<file path="src/rtl/dmem_axil_bridge.sv">
// dmem_axil_bridge: single-beat dmem port to AXI4-Lite master with byte-lane steering.
// Define DMEM_TIMEOUT_EN to add a response watchdog of TIMEOUT_CYCLES.
module dmem_axil_bridge #(
   parameter int ADDR_WIDTH     = 32,
   parameter int DATA_WIDTH     = 32,
   parameter int TIMEOUT_CYCLES = 256
) (
   input  logic                    clk,
   input  logic                    rst_n,
   input  logic [ADDR_WIDTH-1:0]   dmem_addr,
   input  logic [DATA_WIDTH-1:0]   dmem_write_data,
   input  logic                    dmem_read,
   input  logic                    dmem_write,
   input  logic [DATA_WIDTH/8-1:0] dmem_byte_enable,
   output logic [DATA_WIDTH-1:0]   dmem_read_data,
   output logic                    dmem_ready,
   output logic                    dmem_error,
   output logic [ADDR_WIDTH-1:0]   m_axi_awaddr,
   output logic [2:0]              m_axi_awprot,
   output logic                    m_axi_awvalid,
   input  logic                    m_axi_awready,
   output logic [DATA_WIDTH-1:0]   m_axi_wdata,
   output logic [DATA_WIDTH/8-1:0] m_axi_wstrb,
   output logic                    m_axi_wvalid,
   input  logic                    m_axi_wready,
   input  logic [1:0]              m_axi_bresp,
   input  logic                    m_axi_bvalid,
   output logic                    m_axi_bready,
   output logic [ADDR_WIDTH-1:0]   m_axi_araddr,
   output logic [2:0]              m_axi_arprot,
   output logic                    m_axi_arvalid,
   input  logic                    m_axi_arready,
   input  logic [DATA_WIDTH-1:0]   m_axi_rdata,
   input  logic [1:0]              m_axi_rresp,
   input  logic                    m_axi_rvalid,
   output logic                    m_axi_rready
);
   typedef enum logic [2:0] {IDLE, WR, WR_B, RD_A, RD_D, RESP} state_t;
   state_t state_q, state_d;
   logic [ADDR_WIDTH-3:0]   addr_q, addr_d;
   logic [1:0]              off_q, off_d;
   logic [DATA_WIDTH/8-1:0] be_q, be_d;
   logic [DATA_WIDTH-1:0]   wdata_q, wdata_d, rdata_q, rdata_d;
   logic aw_done_q, aw_done_d, w_done_q, w_done_d, err_q, err_d;
   logic [DATA_WIDTH-1:0] rdata_sh, lane_mask;
   logic req, tmo, late_b, late_r;
   assign req = dmem_read | dmem_write;
`ifdef DMEM_TIMEOUT_EN
   localparam int CW = $clog2(TIMEOUT_CYCLES + 1);
   logic [CW-1:0] cnt_q, cnt_d;
   logic busy;
   assign busy   = state_q inside {WR, WR_B, RD_A, RD_D};
   assign tmo    = busy && cnt_q == CW'(TIMEOUT_CYCLES - 1);
   assign cnt_d  = (busy && state_d == state_q) ? cnt_q + 1'b1 : '0;
   // a response abandoned by the watchdog is drained and dropped in IDLE
   assign late_b = state_q == IDLE && m_axi_bvalid;
   assign late_r = state_q == IDLE && m_axi_rvalid;
   always_ff @(posedge clk or negedge rst_n)
      if (!rst_n) cnt_q <= '0;
      else cnt_q <= cnt_d;
`else
   assign tmo    = 1'b0;
   assign late_b = 1'b0;
   assign late_r = 1'b0;
`endif
   assign rdata_sh  = m_axi_rdata >> {off_q, 3'b000};
   assign lane_mask = {{8{be_q[3]}}, {8{be_q[2]}}, {8{be_q[1]}}, {8{be_q[0]}}};
   always_comb begin
      state_d   = state_q;
      addr_d    = addr_q;
      off_d     = off_q;
      be_d      = be_q;
      wdata_d   = wdata_q;
      rdata_d   = rdata_q;
      aw_done_d = aw_done_q;
      w_done_d  = w_done_q;
      err_d     = err_q;
      case (state_q)
         IDLE: if (req) begin
            addr_d    = dmem_addr[ADDR_WIDTH-1:2];
            off_d     = dmem_addr[1:0];
            be_d      = dmem_byte_enable;
            wdata_d   = dmem_write_data;
            aw_done_d = 1'b0;
            w_done_d  = 1'b0;
            err_d     = dmem_read & dmem_write;
            state_d   = dmem_write ? WR : RD_A;
         end
         WR: begin
            aw_done_d = aw_done_q | m_axi_awready;
            w_done_d  = w_done_q | m_axi_wready;
            state_d   = (aw_done_d && w_done_d) ? WR_B : WR;
         end
         WR_B: if (m_axi_bvalid) begin
            err_d   = err_q | (m_axi_bresp != 2'b00);
            state_d = RESP;
         end
         RD_A: state_d = m_axi_arready ? RD_D : RD_A;
         RD_D: if (m_axi_rvalid) begin
            rdata_d = rdata_sh & lane_mask;
            err_d   = err_q | (m_axi_rresp != 2'b00);
            state_d = RESP;
         end
         RESP: state_d = IDLE;
         default: state_d = IDLE;
      endcase
      if (tmo) begin
         state_d = RESP;
         err_d   = 1'b1;
         rdata_d = '0;
      end
   end
   always_ff @(posedge clk or negedge rst_n)
      if (!rst_n) begin
         state_q   <= IDLE;
         addr_q    <= '0;
         off_q     <= '0;
         be_q      <= '0;
         wdata_q   <= '0;
         rdata_q   <= '0;
         aw_done_q <= 1'b0;
         w_done_q  <= 1'b0;
         err_q     <= 1'b0;
      end else begin
         state_q   <= state_d;
         addr_q    <= addr_d;
         off_q     <= off_d;
         be_q      <= be_d;
         wdata_q   <= wdata_d;
         rdata_q   <= rdata_d;
         aw_done_q <= aw_done_d;
         w_done_q  <= w_done_d;
         err_q     <= err_d;
      end
   // valids come only from registered state, never from the ready inputs
   assign m_axi_awaddr   = {addr_q, 2'b00};
   assign m_axi_araddr   = {addr_q, 2'b00};
   assign m_axi_awprot   = 3'b000;
   assign m_axi_arprot   = 3'b000;
   assign m_axi_awvalid  = state_q == WR && !aw_done_q;
   assign m_axi_wvalid   = state_q == WR && !w_done_q;
   assign m_axi_wdata    = wdata_q << {off_q, 3'b000};
   assign m_axi_wstrb    = be_q << off_q;
   assign m_axi_bready   = state_q == WR_B || late_b;
   assign m_axi_arvalid  = state_q == RD_A;
   assign m_axi_rready   = state_q == RD_D || late_r;
   assign dmem_ready     = (state_q == IDLE && !req) || state_q == RESP;
   assign dmem_error     = state_q == RESP && err_q;
   assign dmem_read_data = rdata_q;
endmodule

</file>
<file path="config.mk">
export PLATFORM = asap7
export DESIGN_NAME = dmem_axil_bridge
export DESIGN_NICKNAME = d
export VERILOG_FILES = /design/src/rtl/dmem_axil_bridge.sv
export SDC_FILE = /design/constraint.sdc
export NUM_CORES = 1
export LEC_CHECK = 0
export BUFFER_PORTS_ARGS = -buffer_cell BUFx2_ASAP7_75t_R
export CELL_PAD_IN_SITES_DETAIL_PLACEMENT = 1
export CELL_PAD_IN_SITES_GLOBAL_PLACEMENT = 1
export CORE_UTILIZATION = 42
export CORNER = WC
export CTS_CLUSTER_DIAMETER = 30
export CTS_CLUSTER_SIZE = 25
export DETAILED_ROUTE_END_ITERATION = 16
export GPL_ROUTABILITY_DRIVEN = 0
export HOLD_SLACK_MARGIN = 8.0
export PLACE_DENSITY = 0.86
export REMOVE_ABC_BUFFERS = 1
export SLEW_MARGIN = 20
export SYNTH_ARGS = -nofsm -noshare
export SYNTH_HDL_FRONTEND = slang
export SYNTH_SLANG_ARGS = --single-unit
</file>
<file path="constraint.sdc">
# times in ps, capacitances in fF
create_clock -name clk -period 755 [get_ports clk]
set_input_delay 188.75 -clock clk [delete_from_list [all_inputs] [get_ports clk]]
set_output_delay 188.75 -clock clk [all_outputs]
set_load 2 [all_outputs]
</file>
<file path="asap7_excerpts/config.mk">
# Some lines of asap7/config.mk
# The design's config.mk overrides what is set with ?=.
export DONT_USE_CELLS          = *x1p*_ASAP7* *xp*_ASAP7*
export DONT_USE_CELLS          += SDF* ICG*
export IO_PLACER_H             ?= M4
export IO_PLACER_V             ?= M5
export MIN_ROUTING_LAYER       ?= M2
export MIN_CLK_ROUTING_LAYER   ?= M4
export MAX_ROUTING_LAYER       ?= M7
</file>
<file path="asap7_excerpts/tech.lef">
# Some lines of asap7/lef/asap7_tech_1x_201209.lef
LAYER M1
  TYPE ROUTING ;
  DIRECTION VERTICAL ;
  PITCH 0.036 ;
  WIDTH 0.018 ;
END M1
LAYER M2
  TYPE ROUTING ;
  DIRECTION HORIZONTAL ;
  WIDTH 0.018 ;
  PITCH 0.045 0.036 ;
END M2
LAYER M3
  TYPE ROUTING ;
  DIRECTION VERTICAL ;
  PITCH 0.036 ;
  WIDTH 0.018 ;
END M3
LAYER M4
  TYPE ROUTING ;
  DIRECTION HORIZONTAL ;
  PITCH 0.048 ;
  WIDTH 0.024 ;
END M4
LAYER M5
  TYPE ROUTING ;
  DIRECTION VERTICAL ;
  PITCH 0.048 ;
  WIDTH 0.024 ;
END M5
LAYER M6
  TYPE ROUTING ;
  DIRECTION HORIZONTAL ;
  PITCH 0.064 ;
  WIDTH 0.032 ;
END M6
LAYER M7
  TYPE ROUTING ;
  DIRECTION VERTICAL ;
  PITCH 0.064 ;
  WIDTH 0.032 ;
  TYPE ROUTING ;
  DIRECTION VERTICAL ;
END M7
# Some lines of asap7/lef/asap7sc7p5t_28_R_1x_220121a.lef
SITE asap7sc7p5t
  CLASS CORE ;
  SIZE 0.054 BY 0.270 ;
END asap7sc7p5t
</file>
<file path="asap7_excerpts/setRC.tcl">
# Some lines of asap7/setRC.tcl
# kohm/um and fF/um, for estimates until the routed wires are extracted.
set_layer_rc -layer M2 -resistance 4.62311E-02 -capacitance 1.84542E-01
set_layer_rc -layer M3 -resistance 3.63251E-02 -capacitance 1.53955E-01
set_layer_rc -layer M4 -resistance 2.03083E-02 -capacitance 1.89434E-01
set_layer_rc -layer M5 -resistance 1.93005E-02 -capacitance 1.71593E-01
set_layer_rc -layer M6 -resistance 1.18619E-02 -capacitance 1.76146E-01
set_layer_rc -layer M7 -resistance 1.25311E-02 -capacitance 1.47030E-01
set_wire_rc -signal -resistance 3.23151E-02 -capacitance 1.73323E-01
set_wire_rc -clock -resistance 5.13971E-02 -capacitance 1.44549E-01
</file>
<file path="asap7_excerpts/cells.lib">
/* Parts of the Liberty data used for synthesis and timing (excerpt, values as in the source).
   Cells: for some kinds of gate, the type with the most instances after synthesis (run 1). Some
   cells of the worst setup path after synthesis (run 1) are included. Delay tables are given for
   some arcs of that path. The other tables are samples, cut to their first index points. Units and
   nominal conditions, the same in each file, are given once. Other cells, attributes and tables are
   omitted. */
/* asap7/lib/NLDM/asap7sc7p5t_AO_RVT_SS_nldm_211120.lib.gz */
library (asap7sc7p5t_AO_RVT_SS_nldm_211120) {
  delay_model : table_lookup;
  capacitive_load_unit (1,ff);
  leakage_power_unit : "1pW";
  time_unit : "1ps";
  voltage_unit : "1V";
  nom_temperature : 100;
  nom_voltage : 0.63;
  operating_conditions (PVT_0P63V_100C) {
    process : 1;
    temperature : 100;
    voltage : 0.63;
  }
  cell (AO21x1_ASAP7_75t_R) {
    area : 0.08748;
    leakage_power () {
      value : 1595.57;
    }
    pin (Y) {
      direction : output;
      function : "(A1 * A2) + (B)";
      max_capacitance : 46.08;
    }
    pin (A1) {
      direction : input;
      capacitance : 0.514506;
      rise_capacitance : 0.514506;
      fall_capacitance : 0.50706;
    }
    pin (A2) {
      direction : input;
      capacitance : 0.528252;
      rise_capacitance : 0.528014;
      fall_capacitance : 0.528252;
    }
    pin (B) {
      direction : input;
      capacitance : 0.529141;
      rise_capacitance : 0.525341;
      fall_capacitance : 0.529141;
    }
  }
}
/* asap7/lib/NLDM/asap7sc7p5t_INVBUF_RVT_SS_nldm_220122.lib.gz */
library (asap7sc7p5t_INVBUF_RVT_SS_nldm_211120) {
  lu_table_template (delay_template_7x7_x1) {
    variable_1 : input_net_transition;
    variable_2 : total_output_net_capacitance;
  }
  cell (BUFx2_ASAP7_75t_R) {
    area : 0.0729;
    leakage_power () {
      value : 1885.9;
    }
    pin (Y) {
      direction : output;
      function : "A";
      max_capacitance : 92.16;
    }
    pin (A) {
      direction : input;
      capacitance : 0.5065;
      rise_capacitance : 0.5065;
      fall_capacitance : 0.506375;
    }
  }
  cell (BUFx4f_ASAP7_75t_R) {
    area : 0.11664;
    pin (Y) {
      direction : output;
      function : "A";
      max_capacitance : 184.32;
      timing () {
        related_pin : "A";
        timing_sense : positive_unate;
        timing_type : combinational;
        cell_fall (delay_template_7x7_x1) {
          index_1 ("5, 10, 20, 40, 80, 160, 320");
          index_2 ("2.88, 5.76, 11.52, 23.04, 46.08, 92.16, 184.32");
          values ( \
            "26.1504, 30.6915, 38.5073, 52.9436, 81.122, 137.164, 249.021", \
            "27.8293, 32.3854, 40.1994, 54.6388, 82.803, 138.869, 250.723", \
            "31.4615, 36.0107, 43.8242, 58.2815, 86.4843, 142.525, 254.375", \
            "38.3985, 42.9951, 50.8029, 65.0973, 93.2747, 149.293, 261.172", \
            "48.8847, 53.7715, 61.8424, 76.4233, 104.356, 160.37, 272.261", \
            "62.7543, 67.9813, 76.5821, 91.3971, 119.476, 175.221, 286.27", \
            "80.4485, 86.4202, 95.6443, 110.902, 139.19, 195.069, 306.917" \
          );
        }
      }
    }
    pin (A) {
      direction : input;
      capacitance : 0.948612;
      rise_capacitance : 0.948612;
      fall_capacitance : 0.947817;
    }
  }
  cell (INVx1_ASAP7_75t_R) {
    area : 0.04374;
    leakage_power () {
      value : 707.158;
    }
    pin (Y) {
      direction : output;
      function : "!A";
      max_capacitance : 46.08;
      timing () {
        related_pin : "A";
        timing_sense : negative_unate;
        timing_type : combinational;
        cell_rise (delay_template_7x7_x1) {
          index_1 ("5, 10, 20, 40, 80, 160, 320");
          index_2 ("0.72, 1.44, 2.88, 5.76, 11.52, 23.04, 46.08");
          values ( \
            "9.93603, 14.6233, 23.8787, 42.3144, 79.1168, 152.711, 299.817", \
            "11.7055, 16.4251, 25.6911, 44.1006, 80.8881, 154.471, 301.598", \
            "15.21, 20.0288, 29.3156, 47.7034, 84.4857, 158.116, 305.027", \
            "20.1677, 26.8262, 36.9058, 55.3468, 92.0173, 165.379, 312.396", \
            "26.7299, 36.0015, 49.924, 70.5385, 107.323, 180.453, 327.172", \
            "35.0102, 47.861, 67.3146, 96.2208, 137.845, 211.234, 357.597", \
            "45.5214, 63.2034, 89.6068, 130.32, 188.379, 272.288, 419.513" \
          );
        }
      }
    }
    pin (A) {
      direction : input;
      capacitance : 0.578766;
      rise_capacitance : 0.578766;
      fall_capacitance : 0.578112;
    }
  }
}
/* asap7/lib/NLDM/asap7sc7p5t_SEQ_RVT_SS_nldm_220123.lib */
library (asap7sc7p5t_SEQ_RVT_SS_nldm_220123) {
  lu_table_template (delay_template_7x7) {
    variable_1 : input_net_transition;
    variable_2 : total_output_net_capacitance;
  }
  power_lut_template (passive_power_template_7x1) {
    variable_1 : input_transition_time;
  }
  cell (DFFASRHQNx1_ASAP7_75t_R) {
    area : 0.37908;
    leakage_power () {
      value : 4004.39;
    }
    pin (QN) {
      direction : output;
      function : "IQN";
      max_capacitance : 46.08;
      timing () {
        related_pin : "CLK";
        timing_sense : non_unate;
        timing_type : rising_edge;
        cell_fall (delay_template_7x7) {
          index_1 ("5, 10, 20, 40, 80, 160, 320");
          index_2 ("0.72, 1.44, 2.88, 5.76, 11.52, 23.04, 46.08");
          values ( \
            "80.3453, 89.6984, 103.894, 124.444, 157.11, 215.258, 327.35", \
            "82.1774, 91.5516, 105.75, 126.286, 158.988, 217.08, 329.112", \
            "85.879, 95.2297, 109.433, 129.978, 162.66, 220.817, 332.963", \
            "92.7843, 102.134, 116.347, 136.878, 169.595, 227.733, 339.94", \
            "103.8, 113.186, 127.4, 147.952, 180.674, 238.76, 350.848", \
            "119.48, 128.851, 143.06, 163.615, 196.357, 254.443, 366.515", \
            "141.763, 151.05, 165.217, 185.76, 218.484, 276.574, 388.898" \
          );
        }
      }
    }
    pin (CLK) {
      direction : input;
      capacitance : 0.433982;
      rise_capacitance : 0.433982;
      fall_capacitance : 0.433396;
      internal_power () {
        when : "(!D * !RESETN * !SETN * !QN)";
        rise_power (passive_power_template_7x1) {
          index_1 ("5, 10");
          values ( \
            "0.212268, 0.210696" \
          );
        }
      }
    }
    pin (D) {
      direction : input;
      capacitance : 0.527811;
      rise_capacitance : 0.527811;
      fall_capacitance : 0.521693;
    }
    pin (RESETN) {
      direction : input;
      capacitance : 0.704025;
      rise_capacitance : 0.704025;
      fall_capacitance : 0.701066;
    }
    pin (SETN) {
      direction : input;
      capacitance : 1.02641;
      rise_capacitance : 1.02641;
      fall_capacitance : 1.0259;
    }
    ff (IQN,IQNN) {
      clear : "!SETN";
      clocked_on : "CLK";
      next_state : "!D";
      preset : "!RESETN";
    }
  }
}
/* asap7/lib/NLDM/asap7sc7p5t_SIMPLE_RVT_SS_nldm_211120.lib.gz */
library (asap7sc7p5t_SIMPLE_RVT_SS_nldm_211120) {
  cell (NOR2x1_ASAP7_75t_R) {
    area : 0.08748;
    leakage_power () {
      value : 1352.53;
    }
    pin (Y) {
      direction : output;
      function : "(!A * !B)";
      max_capacitance : 46.08;
    }
    pin (A) {
      direction : input;
      capacitance : 0.940205;
      rise_capacitance : 0.913092;
      fall_capacitance : 0.940205;
    }
    pin (B) {
      direction : input;
      capacitance : 0.955654;
      rise_capacitance : 0.955654;
      fall_capacitance : 0.953931;
    }
  }
}
</file>
; Cells and area after synthesis (run 1), for the excerpt's cell types
[synth_cell_usage]
columns = cell_type, n, total_area_um2
row1 = AO21x1, 112, 9.798
row2 = DFFASRHQNx1, 106, 40.182
row3 = INVx1, 92, 4.024
row4 = NOR2x1, 81, 7.086
row5 = BUFx2, 64, 4.666
row6 = BUFx4f, 2, 0.233
row7 = other types (24), 228, 25.150
row8 = total, 685, 91.140

; Cell delays on the worst setup path before layout (run 1)
; OpenSTA, ideal clock, no wires.
[synth_path_start]
path_kind = reg-to-output
launch_clk_at_ps = 0.0
[synth_path_arcs]
columns = cell_type, arc, edge_in_out, in_slew_ps, fanout, load_fF, arc_delay_ps
row1 = DFFASRHQNx1, CLK to QN, rise to fall, 0.0, 1, 0.95, 81.5
row2 = BUFx4f, A to Y, fall to fall, 38.1, 9, 5.51, 41.9
row3 = INVx1, A to Y, fall to rise, 21.4, 8, 4.12, 37.8
row4 = AND2x2, A to Y, rise to rise, 62.6, 1, 0.59, 38.1
row5 = BUFx3, A to Y, rise to rise, 14.0, 8, 8.44, 41.2
row6 = BUFx3, A to Y, rise to rise, 45.9, 10, 4.52, 42.9
row7 = AO22x1, A2 to Y, rise to rise, 28.4, 1, 2.00, 48.2
[synth_path_end]
arrival_time_ps = 331.6
required_time_ps = 566.2
setup_slack_ps = 234.7

==> results.sh, run 1 <==
export IMPL_period_share=0.936
export IMPL_hold_viol_final=0
export IMPL_cts_tree="built"
export IMPL_postCtsSetupBuffers=0
export IMPL_drive_above_1_share=0.371
export IMPL_tns_ps=0
export IMPL_arrival_ps=518
export IMPL_grt_pass1_vias=6814
export IMPL_ios=258
export IMPL_multi_input_area_um2=37.8
export IMPL_netlist_instances=685
export IMPL_slew_headroom=0.297
export IMPL_ff2ff_setup_slack_ps=207
export IMPL_layout_common_cells="BUFx2, AO21x1, DFFASRHQNx1, TIEHIx1, INVx1"
export IMPL_diodes=0
export IMPL_grt_overflow_total=0
export IMPL_core_rowCount=54
export IMPL_worstMarginPinSlew_ps=225
export IMPL_worstSkewPairLatency_ps=98
export IMPL_p_total_w=0.000864
export IMPL_utilization=0.520
export IMPL_ant_nets=0
export IMPL_cts_sinks=106
export IMPL_cts_resized=0
export IMPL_fin_worst_skew_ps=7.70
export IMPL_holdBufCountCts=0
export IMPL_die_width_um=16.7
export IMPL_maxCapViolCount=0
export IMPL_start_util=0.426
export IMPL_area_delta_synth_final_pct=22.1
export IMPL_io_buffers=247
export IMPL_fin_ws_ps=48.6
export IMPL_regArea_um2=40.2
export IMPL_n_fill_cell=1580
export IMPL_peakVddDrop_mv=2.38
export IMPL_setup_viol=0
export IMPL_cts_buffers=9
export IMPL_nets=1086
export IMPL_path_clk_slew_ps=48
export IMPL_yosys_warnings=1
export IMPL_root_buffer="BUFx4"
export IMPL_drt_iter0_drc=176
export IMPL_synth_seq_area_share=0.441
export IMPL_wirelength_um=2250
export IMPL_p_leak_nw=1040
export IMPL_vias=7026
export IMPL_routedWlPerCell_um=2.07
export IMPL_crit_fanout=37
export IMPL_power_density_nw_per_um2=7770
export IMPL_fp_dieH_um=16.7
export IMPL_syn_mean_instance_area_um2=0.133
export IMPL_synthFlopType="DFFASRHQNx1"
export IMPL_rsz0062_at_grt="false"
export IMPL_status="finished clean"
export IMPL_final_common_cell="BUFx2"
export IMPL_final_instance_count_excl_fill=1086
export IMPL_synthDistinctLibCells=30
export IMPL_criticalPathCategory="register to output pin"
export IMPL_firstDrtPassIters=4
export IMPL_max_freq_ghz=1.42
export IMPL_drcViolationCount=0
export IMPL_dp_slack_ps=165
export IMPL_cts_buffer_depth=2
export IMPL_die_area_um2=280
export IMPL_cp_data_required_time_ps=566
export IMPL_slew_violations=0
export IMPL_worstHoldPathType="register to register"
export IMPL_h_tree_depth=3
export IMPL_dpl_hpwl_um=1740
export IMPL_period_needed_ps=706
export IMPL_netlist_area_um2=91.1
export IMPL_grt_max_degree=63
export IMPL_end_kind="output pin"
export IMPL_synth_seq_cells=106
export IMPL_start_kind="register"
export IMPL_place_inst=1070
export IMPL_grt_pass1_wl_um=3490
export IMPL_fp_coreArea_um2=214
export IMPL_viasPerCell=6.47
export IMPL_async_flop_share=1.00
export IMPL_grt_usage=0.0971
worst paths after layout:
path	cells past startpoint	start	to
worst min register to register	1	dmem_read_data[12]$_DFFE_PN0P_	dmem_read_data[12]$_DFFE_PN0P_
max in group asynchronous	2	rst_n	dmem_read_data[28]$_DFFE_PN0P_
worst min-delay path	1	dmem_read_data[12]$_DFFE_PN0P_	dmem_read_data[12]$_DFFE_PN0P_
worst max register to register	5	state_q[2]$_DFFE_PN0P_	dmem_read_data[7]$_DFFE_PN0P_
worst max-delay path	4	off_q[1]$_DFFE_PN0P_	m_axi_wdata[20]
min in group asynchronous	1	rst_n	err_q$_DFFE_PN0P_
where the power goes:
part	internal [W]	switching [W]
clock network	0.0000247	0.0000463
logic	0.000251	0.000273
registers	0.000217	0.0000519
stage by stage:
step | hold slack, ps | area [um2]
after global placement | 82.9 | 109
after CTS | 82.5 | 111
final | 82.8 | 111
after global routing | 85.4 | 111
after floorplan | 79.5 | 87.1
after detailed placement | 83.3 | 109
kinds of logic after synthesis:
| kind of cell | Yosys count | share of synthesized area |
|---|---|---|
| other | 2 | 0.000960 |
| DFF | 106 | 0.441 |
| buffers and inverters | 186 | 0.143 |
| AOI/OAI and AO/OA | 204 | 0.231 |
| and+or+nand+nor | 187 | 0.183 |
metal layers:
layer,vias up,global-route usage,wire length [um]
M2,3740,0.212,807
M6,0,0,0
M7,-,0,0
M3,526,0.177,976
M1,2625,-,-
M5,0,0.0422,148
M4,135,0.0505,319
worst max-delay path, stage by stage (launching register included):
cell and delay, ps:
DFFASRHQNx1 101, BUFx3 87, AND2x2 114, AO22x1 64, BUFx2 34
final cells by class:
cell class / instances / share of cell area
sequential: 106 / 0.361
multi-input combinational: 391 / 0.340
timing repair buffer: 257 / 0.172
tie: 116 / 0.0456
inverter: 92 / 0.0363
tap: 108 / 0.0283
clock buffer: 10 / 0.00983
clock inverter: 6 / 0.00734
synth_stat cells, types with 5 or more instances:
cell         instances  area [um2]
AND2x2              40        3.50
AND3x1              22        1.92
AO21x1             112        9.80
AO21x2              13        1.33
AO22x1              11        1.44
AOI21x1              8       0.933
AOI22x1              8        1.17
BUFx12f              8        2.10
BUFx2               64        4.67
BUFx3               15        1.31
BUFx6f               5       0.729
DFFASRHQNx1        106        40.2
INVx1               92        4.02
NAND2x1             32        2.80
NOR2x1              81        7.09
OA211x2             19        2.22
OA21x2              10        1.02
OAI22x1             17        2.48
sequential cells by signal (all words and copies together), names as in the netlist:
signal          count
err_q               1
aw_done_q           1
wdata_q            32
w_done_q            1
off_q               2
dmem_read_data     32
addr_q             30
be_q                4
state_q             3
(Power assumes the default switching activity.)
==> inputs of run 2 (changes only) <==
Settings changed: MAX_ROUTING_LAYER from default to M5.
==> results.sh, run 2 (same netlist as run 1, synthesis figures left out) <==
export IMPL_status="finished clean"
export IMPL_die_area_um2=280
export IMPL_seqPwrFrac=0.311
export IMPL_place_inst=1070
export IMPL_multi_input_area_um2=37.8
export IMPL_crit_fanout=37
export IMPL_p_leak_nw=1040
export IMPL_criticalPathCategory="register to output pin"
export IMPL_cts_buffers=9
export IMPL_holdBufCountCts=0
export IMPL_fin_worst_skew_ps=8.33
export IMPL_cp_cell_sequence="BUFx3 -> AND2x2 -> AO22x1 -> BUFx2"
export IMPL_cp_slowest_cell="AND2x2"
export IMPL_routedWlPerCell_um=2.09
export IMPL_nets=1086
export IMPL_max_freq_ghz=1.40
export IMPL_wl_m4_um=299
export IMPL_critPathTopFamily="buffers and inverters"
export IMPL_grt_usage=0.127
export IMPL_maxCapViolCount=0
export IMPL_fin_ws_ps=38.8
export IMPL_viasPerCell=6.41
export IMPL_dp_slack_ps=159
export IMPL_worstMarginPinSlew_ps=236
export IMPL_cts_buffer_depth=2
export IMPL_worstSkewPairLatency_ps=99
export IMPL_postCtsSetupBuffers=0
export IMPL_n_fill_cell=1628
export IMPL_dpl_hpwl_um=1740
export IMPL_peakVddDrop_mv=2.33
export IMPL_cts_sinks=106
export IMPL_p_int_w=0.000493
export IMPL_p_sw_frac=0.429
export IMPL_wirelength_um=2270
export IMPL_start_kind="register"
export IMPL_drt_iter0_drc=138
export IMPL_combPwrFrac=0.606
export IMPL_power_switching_w=0.000371
export IMPL_grt_overflow_total=0
export IMPL_area_delta_synth_final_pct=22.3
export IMPL_root_buffer="BUFx4"
export IMPL_period_share=0.949
export IMPL_arrival_ps=527
export IMPL_hold_viol_final=0
export IMPL_firstDrtPassIters=3
export IMPL_die_width_um=16.7
export IMPL_layout_common_cells="BUFx2, AO21x1, DFFASRHQNx1, TIEHIx1, INVx1"
export IMPL_ant_nets=0
export IMPL_rsz0062_at_grt="false"
export IMPL_diodes=0
export IMPL_crit_buf_inv=2
export IMPL_wl_m2_um=829
export IMPL_cp_data_required_time_ps=566
export IMPL_ios=258
export IMPL_drcViolationCount=0
export IMPL_timing_hold_ws_ps=82.8
export IMPL_io_buffers=247
export IMPL_worstHoldPathType="register to register"
export IMPL_end_kind="output pin"
export IMPL_drive_above_1_share=0.371
export IMPL_cts_resized=0
export IMPL_path_clk_slew_ps=48
export IMPL_final_instance_count_excl_fill=1086
export IMPL_start_util=0.426
export IMPL_slowest_delay_ps=117
export IMPL_fp_coreArea_um2=214
export IMPL_grt_pass1_wl_um=3510
export IMPL_power_density_nw_per_um2=7760
export IMPL_regArea_um2=40.2
export IMPL_h_tree_depth=3
export IMPL_routed_wl_m3_um=996
export IMPL_slew_violations=0
export IMPL_core_rowCount=54
export IMPL_final_common_cell="BUFx2"
export IMPL_grt_max_degree=63
export IMPL_clkPwrFrac=0.083
export IMPL_vias=6962
export IMPL_fp_dieH_um=16.7
export IMPL_period_needed_ps=716
export IMPL_grt_pass1_vias=6832
export IMPL_cts_tree="built"
export IMPL_fin_area_um2=111
export IMPL_post_dp_cell_area_um2=109
export IMPL_slew_headroom=0.261
export IMPL_setup_viol=0
## run 2: path summary, 6_finish.rpt
path                                          startpoint                             to  slack (ps)  depth (start not counted)
setup / recovery                    off_q[1]$_DFFE_PN0P_                m_axi_wdata[23]          39                          4
hold / removal             dmem_read_data[7]$_DFFE_PN0P_  dmem_read_data[7]$_DFFE_PN0P_          83                          1
setup reg to reg                  state_q[2]$_DFFE_PN0P_  dmem_read_data[7]$_DFFE_PN0P_         202                          5
hold reg to reg            dmem_read_data[7]$_DFFE_PN0P_  dmem_read_data[7]$_DFFE_PN0P_          83                          1
max in group asynchronous                          rst_n  dmem_read_data[7]$_DFFE_PN0P_         460                          2
min in group asynchronous                          rst_n              err_q$_DFFE_PN0P_         116                          1
## run 2: per-layer routing
layer	share of wire	GRT usage	up-vias
M7	0	-	-
M2	0.37	0.215	3708
M3	0.44	0.178	497
M4	0.13	0.0515	132
M1	-	-	2625
M6	0	-	0
M5	0.062	0.0409	0
## run 2: final cells by class
type | instances | area share
Multi-Input combinational cell | 391 | 0.339
Clock inverter | 5 | 0.00850
Inverter | 92 | 0.0362
Clock buffer | 11 | 0.0107
Tap cell | 108 | 0.0283
Timing Repair Buffer | 257 | 0.171
Tie cell | 116 | 0.0455
Sequential cell | 106 | 0.361
## run 2: power by group through the flow
| stage | logic, W | registers, W | clock network [W] |
|---|---|---|---|
| 2_1_floorplan | 0.000359 | 0.000285 | 0 |
| 3_3_place_gp | 0.000521 | 0.000272 | 0 |
| 3_5_place_dp | 0.000527 | 0.000273 | 0 |
| 4_1_cts | 0.000529 | 0.000269 | 0.0000731 |
| 5_1_grt | 0.000553 | 0.000274 | 0.0000767 |
| 6_report | 0.000524 | 0.000269 | 0.0000716 |
## run 2: metrics by stage
step | utilization | TNS (ps) | total power, W
after floorplan | - | -3500 | 0.000644
after global placement | 0.510 | 0 | 0.000793
after detailed placement | 0.510 | 0 | 0.000800
after CTS | 0.520 | 0 | 0.000872
after global routing | 0.520 | 0 | 0.000904
final | 0.520 | 0 | 0.000865
==> inputs of run 3 (changes only) <==
Settings changed: CORE_UTILIZATION 42 to 43, CTS_BUF_LIST from default to BUFx8_ASAP7_75t_R, PLACE_DENSITY 0.86 to 0.88.
==> results.sh, run 3 (same netlist as run 1, synthesis figures left out) <==
export IMPL_firstDrtPassIters=4
export IMPL_r2r_start="state_q[2]$_DFFE_PN0P_"
export IMPL_die_width_um=16.6
export IMPL_cp_endpoint="m_axi_wdata[30]"
export IMPL_cts_buffers=9
export IMPL_cp_cell_sequence="BUFx5 -> NAND2x1 -> OA211x2 -> AO21x1 -> BUFx2"
export IMPL_period_share=0.923
export IMPL_h_tree_depth=3
export IMPL_regArea_um2=40.2
export IMPL_n_fill_cell=1599
export IMPL_slew_headroom=0.249
export IMPL_layout_common_cells="BUFx2, AO21x1, DFFASRHQNx1, TIEHIx1, INVx1"
export IMPL_end_kind="output pin"
export IMPL_peakVddDrop_mv=2.12
export IMPL_routedWlPerCell_um=2.10
export IMPL_viasPerCell=6.47
export IMPL_drive_above_1_share=0.372
export IMPL_nets=1088
export IMPL_period_needed_ps=697
export IMPL_p_leak_nw=1050
export IMPL_cts_sinks=106
export IMPL_fin_worst_skew_ps=5.49
export IMPL_arrival_ps=508
export IMPL_root_buffer="BUFx8"
export IMPL_cp_data_required_time_ps=566
export IMPL_rsz0062_at_grt="false"
export IMPL_diodes=0
export IMPL_grt_pass1_vias=6747
export IMPL_die_area_um2=274
export IMPL_tns_ps=0
export IMPL_power_density_nw_per_um2=7830
export IMPL_busiest_layer="M2"
export IMPL_grt_pass1_wl_um=3550
export IMPL_maxCapViolCount=0
export IMPL_core_rowCount=53
export IMPL_fp_dieH_um=16.6
export IMPL_area_delta_synth_final_pct=22.6
export IMPL_crit_start="off_q[1]$_DFFE_PN0P_"
export IMPL_gr_usage_m2=0.223
export IMPL_drt_iter0_drc=144
export IMPL_cts_resized=0
export IMPL_worstHoldPathType="register to register"
export IMPL_postCtsSetupBuffers=0
export IMPL_ios=258
export IMPL_criticalPathCategory="register to output pin"
export IMPL_setup_viol=0
export IMPL_max_freq_ghz=1.43
export IMPL_grt_max_degree=63
export IMPL_grt_use_m3=0.182
export IMPL_timing_hold_ws_ps=82.7
export IMPL_path_clk_slew_ps=29
export IMPL_hold_viol_final=0
export IMPL_vias=7017
export IMPL_cts_tree="built"
export IMPL_cp_slowest_cell="DFFASRHQNx1"
export IMPL_path_depth=5
export IMPL_io_buffers=247
export IMPL_crit_fanout=34
export IMPL_holdBufCountCts=0
export IMPL_fin_ws_ps=58.0
export IMPL_reg2reg_to="dmem_read_data[7]$_DFFE_PN0P_"
export IMPL_ant_nets=0
export IMPL_grt_overflow_total=0
export IMPL_drcViolationCount=0
export IMPL_critPathTopFamily="flip-flops"
export IMPL_m4_usage=0.0514
export IMPL_cts_buffer_depth=2
export IMPL_dpl_hpwl_um=1780
export IMPL_utilization=0.537
export IMPL_dp_slack_ps=155
export IMPL_wirelength_um=2280
export IMPL_start_util=0.438
export IMPL_final_common_cell="BUFx2"
export IMPL_ff2ff_setup_slack_ps=205
export IMPL_r2r_cells=5
export IMPL_crit_buf_inv=2
export IMPL_worstSkewPairLatency_ps=79
export IMPL_grt_usage=0.130
export IMPL_slowest_delay_ps=162
export IMPL_slew_violations=0
export IMPL_worstMarginPinSlew_ps=240
export IMPL_status="finished clean"
export IMPL_start_kind="register"
export IMPL_multi_input_area_um2=37.8
export IMPL_fp_coreArea_um2=208
-- run 3: stage by stage --
step / cells / power [W] / area (um2)
floorplan: 705 / 0.000644 / 87.1
global placement: 1070 / 0.000792 / 109
detailed placement: 1070 / 0.000801 / 109
CTS: 1085 / 0.000881 / 112
global route: 1085 / 0.000913 / 112
finish: 1085 / 0.000875 / 112
-- run 3: worst min path at each step --
| stage | startpoint | to | slack [ps] | depth (start not counted) |
|---|---|---|---|---|
| after CTS | dmem_read_data[14]$_DFFE_PN0P_ | dmem_read_data[14]$_DFFE_PN0P_ | 83 | 1 |
| after global routing | dmem_read_data[12]$_DFFE_PN0P_ | dmem_read_data[12]$_DFFE_PN0P_ | 84 | 1 |
| after floorplan | dmem_read_data[0]$_DFFE_PN0P_ | dmem_read_data[0]$_DFFE_PN0P_ | 80 | 1 |
| after global placement | dmem_read_data[14]$_DFFE_PN0P_ | dmem_read_data[14]$_DFFE_PN0P_ | 82 | 1 |
| after detailed placement | dmem_read_data[14]$_DFFE_PN0P_ | dmem_read_data[14]$_DFFE_PN0P_ | 84 | 1 |
| final | dmem_read_data[14]$_DFFE_PN0P_ | dmem_read_data[14]$_DFFE_PN0P_ | 83 | 1 |
-- run 3: per-layer routing --
| layer | vias to the layer above | routed length [um] | share of wire |
|---|---|---|---|
| M4 | 143 | 307 | 0.13 |
| M3 | 527 | 997 | 0.44 |
| M2 | 3719 | 851 | 0.37 |
| M6 | 0 | 0 | 0 |
| M7 | - | 0 | 0 |
| M1 | 2628 | - | - |
| M5 | 0 | 127 | 0.056 |
-- run 3: final cells by class --
class / count / area share
Inverter: 92 / 0.0362
Multi-Input combinational cell: 391 / 0.338
Tap cell: 106 / 0.0277
Clock inverter: 6 / 0.00640
Sequential cell: 106 / 0.360
Timing Repair Buffer: 259 / 0.172
Clock buffer: 9 / 0.0141
Tie cell: 116 / 0.0454
-- run 3: power breakdown --
part           switching, W  internal [W]   total, W
combinational      0.000269      0.000251   0.000521
sequential        0.0000558      0.000218   0.000274
clock             0.0000452     0.0000349  0.0000802
total              0.000370      0.000504   0.000875
-- run 3: worst reg2reg max path, stage by stage (launching register included) --
cell and delay (ps):
DFFASRHQNx1 143, INVx1 67, AND3x1 72, AND2x4 87, NAND2x1 106, OAI22x1 42
